This design was run with a modified .lib file in place of the original IHP SG13G2 PDK's. Gate delays, capacitances and power were changed (see the excerpt below), so these are not the results of the original IHP SG13G2. The PDK's .lef, .gds and wire RC files are unchanged.

$ cat src/rtl/tx_byte_serializer.sv
// rtl/tx_byte_serializer.sv - FIFO word to MSB-first byte serializer with block counting
module tx_byte_serializer #(
    parameter int WORDS_PER_BLOCK = 4
) (
    input  logic        clk,
    input  logic        n_rst,
    input  logic        fifo_empty,
    input  logic [31:0] fifo_data,
    output logic        tx_deq_word,
    input  logic        flush,
    output logic [7:0]  byte_out,
    output logic        byte_valid,
    input  logic        byte_ready,
    output logic        block_done,
    output logic        busy
);
    localparam int CW = (WORDS_PER_BLOCK > 1) ? $clog2(WORDS_PER_BLOCK) : 1;
    localparam logic [CW-1:0] CNT_LAST = CW'(WORDS_PER_BLOCK - 1);

    typedef enum logic {
        IDLE = 1'b0,
        SEND = 1'b1
    } state_t;

    state_t        state_q, state_d;
    logic [31:0]   word_q, word_d;
    logic [1:0]    idx_q, idx_d;
    logic [CW-1:0] cnt_q, cnt_d;
    logic          done_q, done_d;
    logic          accept;
    logic          last_accept;
    logic          load;

    assign accept      = (state_q == SEND) & byte_ready;
    assign last_accept = accept & (idx_q == 2'd3);
    // Refilling on the fourth-byte accept keeps the stream bubble-free.
    assign load        = !flush & !fifo_empty & ((state_q == IDLE) | last_accept);

    assign tx_deq_word = load;
    assign byte_valid  = (state_q == SEND);
    assign busy        = (state_q == SEND);
    assign block_done  = done_q;

    always_comb begin
        byte_out = word_q[31:24];
        case (idx_q)
            2'd1:    byte_out = word_q[23:16];
            2'd2:    byte_out = word_q[15:8];
            2'd3:    byte_out = word_q[7:0];
            default: byte_out = word_q[31:24];
        endcase
    end

    always_comb begin
        state_d = state_q;
        word_d  = word_q;
        idx_d   = idx_q;
        cnt_d   = cnt_q;
        done_d  = 1'b0;
        if (flush) begin
            state_d = IDLE;
            idx_d   = 2'd0;
            cnt_d   = '0;
        end else begin
            if (accept && (idx_q != 2'd3)) begin
                idx_d = idx_q + 2'd1;
            end
            if (last_accept) begin
                state_d = IDLE;
                if (cnt_q == CNT_LAST) begin
                    cnt_d  = '0;
                    done_d = 1'b1;
                end else begin
                    cnt_d = cnt_q + 1'b1;
                end
            end
            if (load) begin
                word_d  = fifo_data;
                idx_d   = 2'd0;
                state_d = SEND;
            end
        end
    end

    always_ff @(posedge clk or negedge n_rst) begin
        if (!n_rst) begin
            state_q <= IDLE;
            word_q  <= '0;
            idx_q   <= 2'd0;
            cnt_q   <= '0;
            done_q  <= 1'b0;
        end else begin
            state_q <= state_d;
            word_q  <= word_d;
            idx_q   <= idx_d;
            cnt_q   <= cnt_d;
            done_q  <= done_d;
        end
    end
endmodule

$ cat config.mk
export PLATFORM = ihp-sg13g2
export DESIGN_NAME = tx_byte_serializer
export DESIGN_NICKNAME = d
export VERILOG_FILES = /design/src/rtl/tx_byte_serializer.sv
export SDC_FILE = /design/constraint.sdc
export NUM_CORES = 1
export LEC_CHECK = 0
export BUFFER_PORTS_ARGS = -buffer_cell sg13g2_buf_2
export CAP_MARGIN = 20
export CORE_MARGIN = 20
export CORE_UTILIZATION = 45
export DETAILED_ROUTE_END_ITERATION = 8
export GPL_TIMING_DRIVEN = 0
export LIB_FILES = /design/modified/sg13g2_stdcell_typ_1p20V_25C.lib
export PLACE_DENSITY = 0.67
export SLEW_MARGIN = 5
export SYNTH_ARGS = -nofsm -noshare
export SYNTH_HDL_FRONTEND = slang
export SYNTH_SLANG_ARGS = --single-unit
$ cat constraint.sdc
create_clock -name clk -period 1.1 [get_ports clk]
set_input_delay 0.11 -clock clk [delete_from_list [all_inputs] [get_ports clk]]
set_output_delay 0.11 -clock clk [all_outputs]
set_load 0.005 [all_outputs]
$ cat ihp-sg13g2_excerpts/config.mk
# Some lines of ihp-sg13g2/config.mk
# The design's config.mk overrides what is set with ?=.
export DONT_USE_CELLS += \
sg13g2_lgcp_1 \
sg13g2_sighold \
sg13g2_slgcp_1 \
sg13g2_dfrbp_2
export IO_PLACER_V ?= Metal2
export IO_PLACER_H ?= Metal3
export MIN_ROUTING_LAYER    ?= Metal2
export MAX_ROUTING_LAYER    ?= Metal5
$ cat ihp-sg13g2_excerpts/tech.lef
# Some lines of ihp-sg13g2/lef/sg13g2_tech.lef
LAYER Metal1
  TYPE ROUTING ;
  DIRECTION HORIZONTAL ;
  PITCH 0.42 ;
  WIDTH 0.16 ;
END Metal1
LAYER Metal2
  TYPE ROUTING ;
  DIRECTION VERTICAL ;
  PITCH 0.48 ;
  WIDTH 0.20 ;
END Metal2
LAYER Metal3
  TYPE ROUTING ;
  DIRECTION HORIZONTAL ;
  PITCH 0.42 ;
  WIDTH 0.20 ;
END Metal3
LAYER Metal4
  TYPE ROUTING ;
  DIRECTION VERTICAL ;
  PITCH 0.48 ;
  WIDTH 0.20 ;
END Metal4
LAYER Metal5
  TYPE ROUTING ;
  DIRECTION HORIZONTAL ;
  PITCH 0.42 ;
  WIDTH 0.20 ;
END Metal5
# Some lines of ihp-sg13g2/lef/sg13g2_stdcell.lef
SITE CoreSite
  CLASS CORE ;
  SIZE 0.48 BY 3.78 ;
END CoreSite
$ cat ihp-sg13g2_excerpts/setRC.tcl
# Some lines of ihp-sg13g2/setRC.tcl
# kohm/um and pF/um, for estimates until the routed wires are extracted.
set_layer_rc -layer Metal2 -resistance 2.53519E-03 -capacitance 1.69121E-04
set_layer_rc -layer Metal3 -resistance 1.54329E-03 -capacitance 1.82832E-04
set_layer_rc -layer Metal4 -resistance 6.31424E-04 -capacitance 1.66454E-04
set_layer_rc -layer Metal5 -resistance 6.84051E-04 -capacitance 8.57431E-05
set_wire_rc -signal -resistance 2.07259E-03 -capacitance 1.73072E-04
set_wire_rc -clock -resistance 2.48603E-03 -capacitance 1.44812E-04
$ cat ihp-sg13g2_excerpts/modified/cells.lib
/* Modified .lib (not the original IHP SG13G2 values) */
/* An excerpt, not the whole library; the values are the modified ones that the flow read. Cells:
   for some kinds of gate, the type with the most instances after synthesis of run 1. It also covers
   part of the worst setup path after layout of run 1. Delay tables are given for some arcs of that
   path, cut to the rows and columns near its slews and loads. Where several tables fit an arc's
   edges, the slowest sets its delay; tables that set no delay on this path are left out. Further
   tables are examples, with their first few index points only. Other cells, attributes and tables
   are omitted. */
/* /design/modified/sg13g2_stdcell_typ_1p20V_25C.lib (modified) */
library (sg13g2_stdcell_typ_1p20V_25C) {
  delay_model : table_lookup;
  capacitive_load_unit (1,pf);
  leakage_power_unit : "1pW";
  time_unit : "1ns";
  voltage_unit : "1V";
  input_threshold_pct_fall : 50;
  input_threshold_pct_rise : 50;
  nom_voltage : 1.2;
  output_threshold_pct_fall : 50;
  output_threshold_pct_rise : 50;
  slew_lower_threshold_pct_fall : 20;
  slew_lower_threshold_pct_rise : 20;
  slew_upper_threshold_pct_fall : 80;
  slew_upper_threshold_pct_rise : 80;
  power_lut_template (POWER_7x7ds1) {
    variable_1 : input_transition_time;
    variable_2 : total_output_net_capacitance;
  }
  lu_table_template (TIMING_DELAY_7x7ds1) {
    variable_1 : input_net_transition;
    variable_2 : total_output_net_capacitance;
  }
  power_lut_template (passive_POWER_7x1ds1) {
    variable_1 : input_transition_time;
  }
  cell (sg13g2_a21oi_1) {
    area : 9.072;
    cell_leakage_power : 78.9891;
    pin (Y) {
      direction : "output";
      function : "!((A1*A2)+B1)";
    }
    pin (A1) {
      direction : "input";
      capacitance : 0.00256183;
    }
    pin (A2) {
      direction : "input";
      capacitance : 0.00259207;
    }
    pin (B1) {
      direction : "input";
      capacitance : 0.00244655;
    }
  }
  cell (sg13g2_a21oi_2) {
    area : 14.5152;
    pin (Y) {
      direction : "output";
      function : "!((A1*A2)+B1)";
      timing () {
        related_pin : "A2";
        timing_sense : negative_unate;
        timing_type : combinational;
        cell_rise (TIMING_DELAY_7x7ds1) {
          index_1 ("0.0186, 0.0966, 0.174");
          index_2 ("0.001, 0.0468, 0.078");
          values ( \
            "0.0576248, 0.209867, 0.31194", \
            "0.0887599, 0.247307, 0.349524", \
            "0.106825, 0.278761, 0.382022" \
          );
        }
      }
    }
    pin (A1) {
      direction : "input";
      capacitance : 0.00494108;
    }
    pin (A2) {
      direction : "input";
      capacitance : 0.00516824;
    }
    pin (B1) {
      direction : "input";
      capacitance : 0.00479409;
    }
  }
  cell (sg13g2_and2_1) {
    area : 9.072;
    cell_leakage_power : 92.1987;
    pin (X) {
      direction : "output";
      function : "(A*B)";
      timing () {
        related_pin : "A";
        timing_sense : positive_unate;
        timing_type : combinational;
        cell_rise (TIMING_DELAY_7x7ds1) {
          index_1 ("0.0186, 0.0966");
          index_2 ("0.001, 0.0234, 0.039");
          values ( \
            "0.0696124, 0.141836, 0.187724", \
            "0.103412, 0.176657, 0.222466" \
          );
        }
      }
    }
    pin (A) {
      direction : "input";
      capacitance : 0.00211032;
    }
    pin (B) {
      direction : "input";
      capacitance : 0.00210498;
    }
  }
  cell (sg13g2_buf_2) {
    area : 9.072;
    pin (X) {
      direction : "output";
      function : "A";
      timing () {
        related_pin : "A";
        timing_sense : positive_unate;
        timing_type : combinational;
        cell_rise (TIMING_DELAY_7x7ds1) {
          index_1 ("0.0186, 0.0966, 0.174, 0.3294");
          index_2 ("0.001, 0.0468, 0.078");
          values ( \
            "0.0476581, 0.107272, 0.144472", \
            "0.0794821, 0.140015, 0.177174", \
            "0.100073, 0.161865, 0.199081", \
            "0.129873, 0.195259, 0.23187" \
          );
        }
      }
    }
    pin (A) {
      direction : "input";
      capacitance : 0.00199064;
    }
  }
  cell (sg13g2_buf_8) {
    area : 23.5872;
    cell_leakage_power : 380.98;
    pin (X) {
      direction : "output";
      function : "A";
      internal_power () {
        related_pin : "A";
        rise_power (POWER_7x7ds1) {
          index_1 ("0.0186, 0.0966, 0.174");
          index_2 ("0.001, 0.1872, 0.312");
          values ( \
            "0.0284176, 0.0316677, 0.0318321", \
            "0.0278578, 0.0301068, 0.0308844", \
            "0.0282076, 0.0296361, 0.0298136" \
          );
        }
      }
    }
    pin (A) {
      direction : "input";
      capacitance : 0.00650999;
    }
  }
  cell (sg13g2_dfrbpq_1) {
    area : 48.9888;
    cell_leakage_power : 408.413;
    pin (Q) {
      direction : "output";
      function : "IQ";
      timing () {
        related_pin : "CLK";
        timing_sense : non_unate;
        timing_type : rising_edge;
        cell_rise (TIMING_DELAY_7x7ds1) {
          index_1 ("0.0186, 0.0966");
          index_2 ("0.001, 0.0234");
          values ( \
            "0.135991, 0.192754", \
            "0.168678, 0.225941" \
          );
        }
      }
    }
    pin (CLK) {
      direction : "input";
      capacitance : 0.00227114;
      internal_power () {
        rise_power (passive_POWER_7x1ds1) {
          index_1 ("0.0186, 0.0966, 0.174");
          values ( \
            "0.0104945, 0.0101275, 0.0101526" \
          );
        }
      }
    }
    pin (D) {
      direction : "input";
      capacitance : 0.00116409;
    }
    pin (RESET_B) {
      direction : "input";
      capacitance : 0.00417106;
    }
    ff (IQ,IQN) {
      clear : "RESET_B'";
      clocked_on : "CLK";
      next_state : "D";
    }
  }
  cell (sg13g2_inv_1) {
    area : 5.4432;
    cell_leakage_power : 45.9923;
    pin (Y) {
      direction : "output";
      function : "!(A)";
      timing () {
        related_pin : "A";
        timing_sense : negative_unate;
        timing_type : combinational;
        cell_rise (TIMING_DELAY_7x7ds1) {
          index_1 ("0.0186, 0.0966, 0.174");
          index_2 ("0.001, 0.0234");
          values ( \
            "0.0152179, 0.0628237", \
            "0.0294767, 0.0942605", \
            "0.0365999, 0.119162" \
          );
        }
      }
    }
    pin (A) {
      direction : "input";
      capacitance : 0.00183517;
    }
  }
  cell (sg13g2_mux2_1) {
    area : 18.144;
    cell_leakage_power : 231.559;
    pin (X) {
      direction : "output";
      function : "(!S*A0)+(S*A1)";
      timing () {
        related_pin : "S";
        timing_sense : negative_unate;
        timing_type : combinational;
        when : "(A0 * !A1)";
        cell_fall (TIMING_DELAY_7x7ds1) {
          index_1 ("0.0186, 0.0966");
          index_2 ("0.001, 0.0234, 0.039");
          values ( \
            "0.166328, 0.245621, 0.288973", \
            "0.20639, 0.285596, 0.329095" \
          );
        }
      }
      internal_power () {
        related_pin : "S";
        rise_power (POWER_7x7ds1) {
          index_1 ("0.0186, 0.0966, 0.174");
          index_2 ("0.001, 0.0234, 0.039");
          values ( \
            "0.00526453, 0.00548527, 0.00550122", \
            "0.00521155, 0.0054211, 0.00545498", \
            "0.00519345, 0.00536194, 0.00539767" \
          );
        }
      }
    }
    pin (A0) {
      direction : "input";
      capacitance : 0.00194638;
    }
    pin (A1) {
      direction : "input";
      capacitance : 0.00201923;
    }
    pin (S) {
      direction : "input";
      capacitance : 0.00353522;
    }
  }
  cell (sg13g2_nand3_1) {
    area : 9.072;
    pin (Y) {
      direction : "output";
      function : "!(A*B*C)";
      timing () {
        related_pin : "B";
        timing_sense : negative_unate;
        timing_type : combinational;
        cell_fall (TIMING_DELAY_7x7ds1) {
          index_1 ("0.0186, 0.0966");
          index_2 ("0.001, 0.0234");
          values ( \
            "0.0709087, 0.250895", \
            "0.10547, 0.296676" \
          );
        }
      }
    }
    pin (A) {
      direction : "input";
      capacitance : 0.002563;
    }
    pin (B) {
      direction : "input";
      capacitance : 0.00267845;
    }
    pin (C) {
      direction : "input";
      capacitance : 0.00265146;
    }
  }
  cell (sg13g2_nand4_1) {
    area : 10.8864;
    cell_leakage_power : 93.4032;
    pin (Y) {
      direction : "output";
      function : "!(A*B*C*D)";
    }
    pin (A) {
      direction : "input";
      capacitance : 0.00255522;
    }
    pin (B) {
      direction : "input";
      capacitance : 0.0026792;
    }
    pin (C) {
      direction : "input";
      capacitance : 0.00269587;
    }
    pin (D) {
      direction : "input";
      capacitance : 0.00266941;
    }
  }
  cell (sg13g2_nor2b_1) {
    area : 9.072;
    cell_leakage_power : 98.9961;
    pin (Y) {
      direction : "output";
      function : "!(A+!B_N)";
      timing () {
        related_pin : "A";
        timing_sense : negative_unate;
        timing_type : combinational;
        cell_rise (TIMING_DELAY_7x7ds1) {
          index_1 ("0.0186, 0.0966");
          index_2 ("0.001, 0.0234, 0.039");
          values ( \
            "0.0279044, 0.13279, 0.204022", \
            "0.0460207, 0.160654, 0.231978" \
          );
        }
      }
    }
    pin (A) {
      direction : "input";
      capacitance : 0.0020172;
    }
    pin (B_N) {
      direction : "input";
      capacitance : 0.00156349;
    }
  }
  cell (sg13g2_o21ai_1) {
    area : 9.072;
    cell_leakage_power : 84.8488;
    pin (Y) {
      direction : "output";
      function : "!((A1+A2)*B1)";
      timing () {
        related_pin : "A1";
        timing_sense : negative_unate;
        timing_type : combinational;
        cell_rise (TIMING_DELAY_7x7ds1) {
          index_1 ("0.0186, 0.0966");
          index_2 ("0.001, 0.0234");
          values ( \
            "0.0561469, 0.187847", \
            "0.0800926, 0.215067" \
          );
        }
      }
    }
    pin (A1) {
      direction : "input";
      capacitance : 0.0023938;
    }
    pin (A2) {
      direction : "input";
      capacitance : 0.00237183;
    }
    pin (B1) {
      direction : "input";
      capacitance : 0.00227884;
    }
  }
  cell (sg13g2_or2_1) {
    area : 9.072;
    cell_leakage_power : 114.895;
    pin (X) {
      direction : "output";
      function : "(A+B)";
      timing () {
        related_pin : "A";
        timing_sense : positive_unate;
        timing_type : combinational;
        cell_rise (TIMING_DELAY_7x7ds1) {
          index_1 ("0.0186, 0.0966");
          index_2 ("0.001, 0.0234");
          values ( \
            "0.0535484, 0.116224", \
            "0.0888539, 0.152027" \
          );
        }
      }
    }
    pin (A) {
      direction : "input";
      capacitance : 0.00172812;
    }
    pin (B) {
      direction : "input";
      capacitance : 0.00160798;
    }
  }
  cell (sg13g2_xor2_1) {
    area : 14.5152;
    cell_leakage_power : 153.398;
    pin (X) {
      direction : "output";
      function : "(A^B)";
      timing () {
        related_pin : "A";
        timing_sense : non_unate;
        timing_type : combinational;
        cell_rise (TIMING_DELAY_7x7ds1) {
          index_1 ("0.0186, 0.0966, 0.174");
          index_2 ("0.001, 0.0234");
          values ( \
            "0.0522663, 0.169694", \
            "0.0777322, 0.199153", \
            "0.0933165, 0.223951" \
          );
        }
      }
    }
    pin (A) {
      direction : "input";
      capacitance : 0.00517074;
    }
    pin (B) {
      direction : "input";
      capacitance : 0.00462205;
    }
  }
}
The following results are with the modified .lib, not the original.
**Cells and area after synthesis of run 1, for the excerpt's cell types**

Instances and area:

| library cell | count | area of all instances (sq um) |
|---|---|---|
| dfrbpq_1 | 38 | 1861.6 |
| mux2_1 | 33 | 598.8 |
| buf_8 | 4 | 94.3 |
| a21oi_1 | 3 | 27.2 |
| nor2b_1 | 3 | 27.2 |
| nand4_1 | 2 | 21.8 |
| nand3_1 | 2 | 18.1 |
| inv_1 | 2 | 10.9 |
| a21oi_2 | 1 | 14.5 |
| xor2_1 | 1 | 14.5 |
| and2_1 | 1 | 9.1 |
| buf_2 | 1 | 9.1 |
| o21ai_1 | 1 | 9.1 |
| or2_1 | 1 | 9.1 |
| other types (6) | 18 | 386.4 |
| all cells | 111 | 3111.6 |

**Slew, load and delay along the final worst setup path of run 1**

Loads are pin plus wire capacitance. Wire resistance can move a delay away from a plain table lookup.

- Path kind: register -> register
- Clock arrival at the launching flip-flop: 0.1698 ns

Arc by arc:

| library cell | pins | edges | wire delay to the input (ns) | slew at the input (ns) | fanout | output load (pF) | arc delay (ns) | output arrival (ns) |
|---|---|---|---|---|---|---|---|---|
| dfrbpq_1 | CLK->Q | rise->rise | 0.0000 | 0.0288 | 1 | 0.0073 | 0.1563 | 0.3260 |
| buf_8 | A->X | rise->rise | 0.0001 | 0.0348 | 6 | 0.0284 | 0.0630 | 0.3891 |
| nand3_1 | B->Y | rise->fall | 0.0004 | 0.0234 | 2 | 0.0089 | 0.1369 | 0.5264 |
| a21oi_2 | A2->Y | fall->rise | 0.0001 | 0.1344 | 2 | 0.0134 | 0.1424 | 0.6689 |
| buf_2 | A->X | rise->rise | 0.0001 | 0.0986 | 2 | 0.0174 | 0.1016 | 0.7706 |
| buf_8 | A->X | rise->rise | 0.0003 | 0.0407 | 3 | 0.0199 | 0.0629 | 0.8337 |
| buf_4 | A->X | rise->rise | 0.0002 | 0.0205 | 8 | 0.0424 | 0.0895 | 0.9234 |
| mux2_1 | S->X | rise->fall | 0.0008 | 0.0484 | 1 | 0.0052 | 0.1966 | 1.1209 |

- Data arrival time: 1.1209 ns
- Required time: 1.1649 ns
- Setup slack: 0.0440 ns

The following results are with the modified .lib, not the original.
==> reports/qor.yml, run 1 <==
setup_path:
  critPathLaunchType: "flip-flop"
  arrival_ns: 1.12
  r2r_start: "idx_q[1]$_DFFE_PN0P_"
  critPathMaxFanout: 8
  max_stage_delay_ns: 0.20
  path_cells: "buf_8, nand3_1, a21oi_2, buf_2, buf_8, buf_4, mux2_1"
  endpoint_kind: "flip-flop"
  crit_path_top_delay_cell: "mux2_1"
  worstPathRequired_ns: 1.16
  path_common_cell: "buf_8"
  critical_path_class: "flip-flop to flip-flop"
  cp-startpoint: "idx_q[1]$_DFFE_PN0P_"
min_path:
  hp-start: "flush"
  hp-class: "input pin to flip-flop"
global_route:
  busiest_layer: "Metal2"
  first_global_vias: 1286
  gr-total-overflow: 0
  grt_use_metal2_pct: 13.0
  grt_max_degree: 9
  grt_first_pass_wirelength_um: 8820
  grt.metal3_usage_pct: 9.30
  grtUsagemetal4_pct: 0
  track_usage_pct: 5.46
  grt_antenna_before_repair: 0
timing:
  tightest_slew_ns: 0.176
  skew_ns: 0.00326
  max-slew-margin-rel_pct: 93.0
  min_period_over_period_pct: 96.0
  holdWs_ns: 0.0681
  finalHoldViolations: 0
  drv_fanout: 0
  slew_violations: 0
  layout_min_cycle_time_ns: 1.06
  setup_violations: 0
  fmax_mhz: 947
floorplan:
  core_area_um2: 6550
  die_y_um: 123
  die_area_um2: 15200
  row_count: 21
  die_x_um: 123
  tap_cells: 0
  io_pins: 49
  start_util_pct: 47.5
routing:
  drcViolationCount: 0
  vias: 1137
  wirelength_um: 5790
  wl_per_cell_um: 31.3
  final_antenna_net_count: 0
  drtPass1Iterations: 4
  drt_iter0_markers: 43
  via_per_inst: 6.15
power_and_ir_drop:
  max-vdd-ir-drop_v: 0.00587
  power_density_nw_per_um2: 747
  total_leakage_power_nw: 198
cells_and_area:
  instances_no_fill: 185
  n_antenna_cell: 0
  nNetsFinal: 222
  multi_input_comb_area_um2: 1110
  fillers: 339
  syn_to_final_growth_pct: 24.4
  final_layout_size_suffix_gt1_share_pct: 38.9
  ff_latch_area_um2: 1860
clocking:
  clock_sinks: 38
  cts.clk_slew.worst_paths_ns: 0.03
  clk-insertion-delay-late_ns: 0.17
  cts_tree: "done"
  postCtsHoldBufs: 0
  cts_buffer_depth: 2
  cts_buffers: 9
  cts_root_buffer: "buf_4"
  htreeDepth: 3
logic_synthesis:
  synth_cells: 111
  ys_types: 20
  synth_seq_area_share_pct: 59.8
  syn-cell-area_um2: 3110
  syn_avg_cell_area_um2: 28.0
  ys_seq_elements: 38
  synth_nets: 148
  synth_top_cell_area_share_pct: 59.8
  yosys-top-cells-area: "dfrbpq_1 60%, mux2_1 19%, mux4_1 9.8%"
  synth_warnings: 1
  yosys.area.top_type: "dfrbpq_1"
place:
  dp_hpwl_um: 4600
  gp_congestion: 0.538
  dpl.cell_count: 170
  io_buffers: 48
status:
  outcome: "finished clean"
run:
  timing.max_cap.violations: 0
[synthesized netlist by cell type]
cell type	count
buf_1	3
xor2_1	1
a21oi_1	3
nand2b_1	1
nand2_1	2
dfrbpq_1	38
mux4_1	8
or2_1	1
a22oi_1	2
buf_8	4
nor2_1	2
buf_2	1
nor2b_1	3
inv_1	2
o21ai_1	1
a21oi_2	1
nand4_1	2
nand3_1	2
mux2_1	33
and2_1	1
[layout by cell type (no fill, tap or decap)]
cell / instances
buf_2: 53
dfrbpq_1: 38
mux2_1: 33
buf_1: 11
buf_4: 11
mux4_1: 8
buf_8: 7
nor2b_1: 3
a21oi_1: 3
nand3_1: 2
nand4_1: 2
nand2_1: 2
a22oi_1: 2
nor2_1: 2
inv_1: 2
or2_1: 1
a21oi_2: 1
and2_1: 1
nand2b_1: 1
o21ai_1: 1
xor2_1: 1
[state kept, by name, indices dropped and copies added, names as in the netlist]
| signal | flops |
|---|---|
| word_q | 32 |
| cnt_q | 2 |
| idx_q | 2 |
| block_done | 1 |
| busy | 1 |
[area by class of cell]
| type | count | area share, % |
|---|---|---|
| plain buffers | 8 | 3.23 |
| inverters | 2 | 0.281 |
| multi-input cells | 63 | 28.8 |
| flip-flops and latches | 38 | 48.1 |
| repair buffers | 63 | 15.8 |
| clock buffers | 11 | 3.84 |
[metal layers]
layer   share of wire, %  vias up  routed length (um)
Metal1                 -      597                   -
Metal2                51      528                2980
Metal3                48       12                2760
Metal4              0.92        0                  53
Metal5                 0        -                   0
[stage by stage]
stage / total power, mW / worst slack, ns / setup TNS (ns) / cell area (um2) / util [%]
floorplan: 2.22 / 0.178 / 0 / 3110 / -
global placement: 2.36 / 0.0768 / 0 / 3550 / 54.1
detailed placement: 2.39 / -0.156 / -3.22 / 3630 / 55.3
CTS: 2.91 / 0.0157 / 0 / 3820 / 58.3
global route: 3.01 / -0.00701 / -0.00837 / 3870 / 59.1
finish: 2.89 / 0.0440 / 0 / 3870 / 59.1
[what timing repair did]
action                                 CTS  global route
setup buffers                            3             1
endpoints found under the hold margin    0             0
gates resized for setup                  6             7
setup endpoints to repair               31            25
pin swaps                                1             1
[worst paths after layout]
path	end	slack, ns	cells past startpoint
worst max-delay path	word_q[31]$_DFFE_PN0P_	0.04	7
worst min-delay path	cnt_q[0]$_DFFE_PN0P_	0.07	2
worst max register to register	word_q[31]$_DFFE_PN0P_	0.04	7
worst min register to register	cnt_q[0]$_DFFE_PN0P_	0.28	2
max in group asynchronous	word_q[8]$_DFFE_PN0P_	0.46	4
min in group asynchronous	word_q[23]$_DFFE_PN0P_	0.21	2
[critical path, delay by kind of cell (launching register included)]
kind / cells / cell delay, ns
buffers and inverters: 4 / 0.31
muxes: 1 / 0.20
DFF: 1 / 0.16
and+or+nand+nor: 1 / 0.14
AOI/OAI and AO/OA: 1 / 0.14
[power breakdown]
group / switching, mW / internal (mW)
Clock: 0.259 / 0.257
Combinational: 0.114 / 0.174
Sequential: 0.0617 / 2.03
Total: 0.435 / 2.46
[cell families after synthesis]
family                 after synthesis  synth area share (%)
AO/OA/AOI/OAI                        7                  2.33
XOR/XNOR                             1                 0.466
buffers and inverters               10                  4.37
flip-flops                          38                  59.8
multiplexers                        41                  29.0
AND/OR/NAND/NOR                     14                  3.97
Power figures use the tool's default switching activity.
==> inputs of run 2 (changes only) <==
clock period = 1.2 ns   (was 1.1 ns; I/O delays follow)
The following results are with the modified .lib, not the original.
==> run 2 against run 1 <==
  * Cell count fell by 0.54%
  * Largest cell class unchanged
  * Clock-buffer cell count unchanged
  * Hold slack gained 0.0066 ns
  * Highest routed layer unchanged
  * Cell area decreased by 1.7%
  * Sequential share of layout area is 0.83 points higher
  * Clock power shrank 7.8%
  * Worst setup slack improved by 0.027 ns
==> reports/qor.yml, run 2 (synthesized netlist as in run 1, its figures left out) <==
setup_path:
  critPathMaxFanout: 8
  path_buf_inv: 4
  path_common_cell: "buf_2"
  max_stage_delay_ns: 0.32
  endpoint_kind: "primary output"
  r2r_cells: 7
  r2r-end: "word_q[31]$_DFFE_PN0P_"
  r2r_start: "idx_q[1]$_DFFE_PN0P_"
  path_cells: "buf_8, buf_1, buf_2, mux4_1, buf_2"
  path_delay_family: "buffers and inverters"
  worstPathRequired_ns: 1.08
  crit_path_top_delay_cell: "mux4_1"
  critical_path_class: "flip-flop to primary output"
  reg2reg_setup_slack_ns: 0.10
  cp.depth: 5
  arrival_ns: 1.01
  critPathLaunchType: "flip-flop"
floorplan:
  row_count: 21
  tap_cells: 0
  io_pins: 49
  start_util_pct: 47.5
  die_area_um2: 15200
  core_area_um2: 6550
  die_y_um: 123
  die_x_um: 123
min_path:
  hp-class: "input pin to flip-flop"
  hold_depth: 2
  hold_end: "cnt_q[0]$_DFFE_PN0P_"
  hp-start: "flush"
cells_and_area:
  instances_no_fill: 184
  largest_register_ff_count: 32
  final_layout_size_suffix_gt1_share_pct: 38.0
  nNetsFinal: 221
  final_common_cell: "buf_2"
  fillers: 343
  largest-register: "word_q"
  final_cell_mix: "56 x buf_2, 38 x dfrbpq_1, 33 x mux2_1"
  n_antenna_cell: 0
  post-route-util_pct: 58.1
  top_regs: "word_q x32, cnt_q x2, idx_q x2"
  syn_to_final_growth_pct: 22.3
clocking:
  cts_root_buffer: "buf_4"
  postCtsHoldBufs: 0
  htreeDepth: 3
  cts_tree: "done"
  cts_buffer_depth: 2
  cts.clk_slew.worst_paths_ns: 0.03
  cts_buffers: 9
  clock_sinks: 38
  clk-insertion-delay-late_ns: 0.17
timing:
  max-slew-margin-rel_pct: 92.4
  skew_ns: 0.00347
  fmax_mhz: 885
  setup_violations: 0
  finalHoldViolations: 0
  tightest_slew_ns: 0.190
  drv_fanout: 0
  layout_min_cycle_time_ns: 1.13
  min_period_over_period_pct: 94.1
  rsz0062_at_grt: "false"
  finalWorstSetupSlack_ns: 0.0705
  slew_violations: 0
global_route:
  grt_antenna_before_repair: 0
  track_usage_pct: 5.44
  gr-total-overflow: 0
  first_global_vias: 1282
  grt_first_pass_wirelength_um: 8780
  grt_max_degree: 9
routing:
  drt_iter0_markers: 45
  drtPass1Iterations: 4
  wl_metal3_um: 2710
  wl_metal4_um: 31
  wl_metal2_um: 2960
  drcViolationCount: 0
  via_per_inst: 6.11
  final_antenna_net_count: 0
  wl_per_cell_um: 31.0
  vias: 1125
  wirelength_um: 5710
power_and_ir_drop:
  max-vdd-ir-drop_v: 0.00534
  total_leakage_power_nw: 202
  power_density_nw_per_um2: 695
  finalPower_mw: 2.64
status:
  outcome: "finished clean"
run:
  timing.max_cap.violations: 0
place:
  io_buffers: 48
  gp_congestion: 0.538
  dp_hpwl_um: 4600
  dp_slack_ns: -0.0557
  dpl.cell_count: 170
[run 2: cell type report]
cell class	count	area, um2	share of cell area (%)
inverters	2	10.9	0.286
plain buffers	8	125	3.29
multi-input cells	63	1110	29.3
clock buffers	11	149	3.91
flip-flops and latches	38	1860	48.9
repair buffers	62	546	14.3
[run 2: through the flow]
step / TNS (ns) / area, um2 / hold slack [ns]
floorplan: 0 / 3110 / 0.166
global placement: 0 / 3550 / 0.252
detailed placement: -0.908 / 3630 / 0.257
CTS: 0 / 3800 / 0.0717
global route: 0 / 3810 / 0.0711
finish: 0 / 3810 / 0.0747
[run 2: what timing repair did]
item                       in CTS  in global routing
setup buffers                   3                  0
setup endpoints to repair      31                 17
resized for setup               1                  3
pin swaps                       1                  0
[run 2: worst max path at each step]
| stage | to | startpoint |
|---|---|---|
| after floorplan | word_q[16]$_DFFE_PN0P_ | idx_q[1]$_DFFE_PN0P_ |
| after global placement | byte_out[2] | idx_q[1]$_DFFE_PN0P_ |
| after detailed placement | word_q[3]$_DFFE_PN0P_ | idx_q[1]$_DFFE_PN0P_ |
| after CTS | word_q[31]$_DFFE_PN0P_ | idx_q[1]$_DFFE_PN0P_ |
| after global routing | byte_out[6] | idx_q[1]$_DFFE_PN0P_ |
| final | byte_out[6] | idx_q[1]$_DFFE_PN0P_ |
[run 2: layer usage]
layer | GRT usage (%) | vias to the layer above | part of all wire [%]
Metal1 | - | 594 | -
Metal2 | 12.9 | 518 | 52
Metal3 | 9.28 | 13 | 48
Metal4 | 0 | 0 | 0.54
Metal5 | 0 | - | 0
[run 2: report_power, final]
part | internal (mW) | switching, mW | total (mW)
combinational | 0.153 | 0.102 | 0.256
clock | 0.236 | 0.240 | 0.476
sequential | 1.86 | 0.0561 | 1.91
==> inputs of run 3 (changes only) <==
CORE_UTILIZATION = 52   (was 45)
PLACE_DENSITY = 0.76   (was 0.67)
The following results are with the modified .lib, not the original.
==> run 3 against run 2 <==
  * Non-clock buffer count is 1 higher
  * Largest cell class unchanged
  * Combinational power is essentially flat
  * Total power is 0.26% higher
  * Register-to-register slack lost 0.02 ns
  * Sequential power about the same
  * Clock skew about the same
==> reports/qor.yml, run 3 (synthesized netlist as in run 1, its figures left out) <==
status:
  outcome: "finished clean"
power_and_ir_drop:
  power_density_nw_per_um2: 695
  total_leakage_power_nw: 129
  max-vdd-ir-drop_v: 0.00425
timing:
  finalHoldViolations: 0
  skew_ns: 0.00318
  tightest_slew_ns: 0.172
  min_period_over_period_pct: 94.2
  fmax_mhz: 884
  slew_violations: 0
  max-slew-margin-rel_pct: 93.2
  rsz0062_at_grt: "false"
  layout_min_cycle_time_ns: 1.13
  setup_violations: 0
  drv_fanout: 0
  finalWorstSetupSlack_ns: 0.0694
cells_and_area:
  top_regs: "word_q x32, cnt_q x2, idx_q x2"
  final_cell_mix: "56 x buf_2, 38 x dfrbpq_1, 33 x mux2_1"
  instances_no_fill: 185
  syn_to_final_growth_pct: 22.6
  n_antenna_cell: 0
  nNetsFinal: 222
  largest_register_ff_count: 32
  final_common_cell: "buf_2"
  largest-register: "word_q"
  final_layout_size_suffix_gt1_share_pct: 37.8
routing:
  via_per_inst: 5.81
  wl_metal2_um: 3190
  drtPass1Iterations: 4
  wl_metal4_um: 81
  top_layer: "Metal4"
  wl_per_cell_um: 30.6
  wirelength_um: 5670
  vias: 1075
  wl_metal3_um: 2400
  drcViolationCount: 0
  drt_iter0_markers: 27
  final_antenna_net_count: 0
clocking:
  clock_sinks: 38
  htreeDepth: 3
  cts_root_buffer: "buf_4"
  cts_tree: "done"
  cts.clk_slew.worst_paths_ns: 0.03
  cts_buffer_depth: 2
  cts_buffers: 9
  postCtsHoldBufs: 0
  clk-insertion-delay-late_ns: 0.17
floorplan:
  io_pins: 49
  start_util_pct: 56.4
  die_y_um: 117
  row_count: 19
  tap_cells: 0
  die_x_um: 117
  core_area_um2: 5520
  die_area_um2: 13800
place:
  dp_slack_ns: -0.0501
  dpl.cell_count: 170
  io_buffers: 48
  dp_hpwl_um: 4560
  gp_congestion: 0.546
setup_path:
  critical_path_class: "flip-flop to primary output"
  endpoint_kind: "primary output"
  r2r_start: "idx_q[1]$_DFFE_PN0P_"
  critPathMaxFanout: 8
  r2r_cells: 7
  cp-startpoint: "idx_q[1]$_DFFE_PN0P_"
  r2r-end: "word_q[28]$_DFFE_PN0P_"
  reg2reg_setup_slack_ns: 0.08
  crit_end: "byte_out[5]"
  arrival_ns: 1.01
  worstPathRequired_ns: 1.08
  critPathLaunchType: "flip-flop"
global_route:
  first_global_vias: 1253
  gr-total-overflow: 0
  grt_max_degree: 9
  grt_first_pass_wirelength_um: 8760
  track_usage_pct: 5.99
  grt_antenna_before_repair: 0
min_path:
  hp-class: "input pin to flip-flop"
  hp-start: "flush"
run:
  timing.max_cap.violations: 0
[run 3: cell types whose count changed in the layout (fill, tap and decap cells not counted), sizes merged]
cell	before	now
buf	81	82
[run 3: per-stage QoR]
step	total power, mW	cell area, um2	hold WS, ns	TNS, ns	util (%)
detailed placement	2.19	3630	0.260	-0.878	65.8
finish	2.65	3810	0.0850	0	69.1
global route	2.76	3810	0.0701	0	69.1
floorplan	2.04	3110	0.166	0	-
global placement	2.16	3550	0.252	0	64.3
CTS	2.68	3810	0.0769	0	69.1
[run 3: metal layers]
layer / global-route usage (%) / vias to the layer above
Metal2: 15.7 / 471
Metal5: 0 / -
Metal1: - / 592
Metal3: 9.10 / 12
Metal4: 0 / 0
[run 3: worst min path at each step]
stage / end / slack (ns) / cells past startpoint
3_3_place_gp: cnt_q[0]$_DFFE_PN0P_ / 0.25 / 2
4_1_cts: cnt_q[0]$_DFFE_PN0P_ / 0.08 / 2
5_1_grt: cnt_q[0]$_DFFE_PN0P_ / 0.07 / 2
3_5_place_dp: cnt_q[0]$_DFFE_PN0P_ / 0.26 / 2
6_report: cnt_q[0]$_DFFE_PN0P_ / 0.08 / 2
2_1_floorplan: cnt_q[0]$_DFFE_PN0P_ / 0.17 / 1
[run 3: repair_timing]
| item | in CTS | in global routing |
|---|---|---|
| pin swaps | 1 | 0 |
| resized for setup | 3 | 1 |
| endpoints found under the setup margin | 31 | 6 |
| setup buffers | 4 | 0 |
[run 3: worst max-delay path, cell delays in order (launching register included)]
cell and delay [ns]:
dfrbpq_1 0.16, buf_8 0.06, buf_1 0.07, buf_2 0.15
mux4_1 0.32, buf_2 0.08
[run 3: report_power, final]
part / switching [mW] / total (mW) / internal [mW]
logic: 0.103 / 0.256 / 0.154
clock network: 0.242 / 0.478 / 0.236
registers: 0.0602 / 1.92 / 1.86
total: 0.405 / 2.65 / 2.25
[run 3: layout make-up]
| cell class | instances | area (um2) |
|---|---|---|
| clock buffers | 11 | 149 |
| repair buffers | 63 | 553 |
| inverters | 2 | 10.9 |
| fillers | 260 | 1700 |
| multi-input cells | 63 | 1110 |
| flip-flops and latches | 38 | 1860 |
| plain buffers | 8 | 125 |
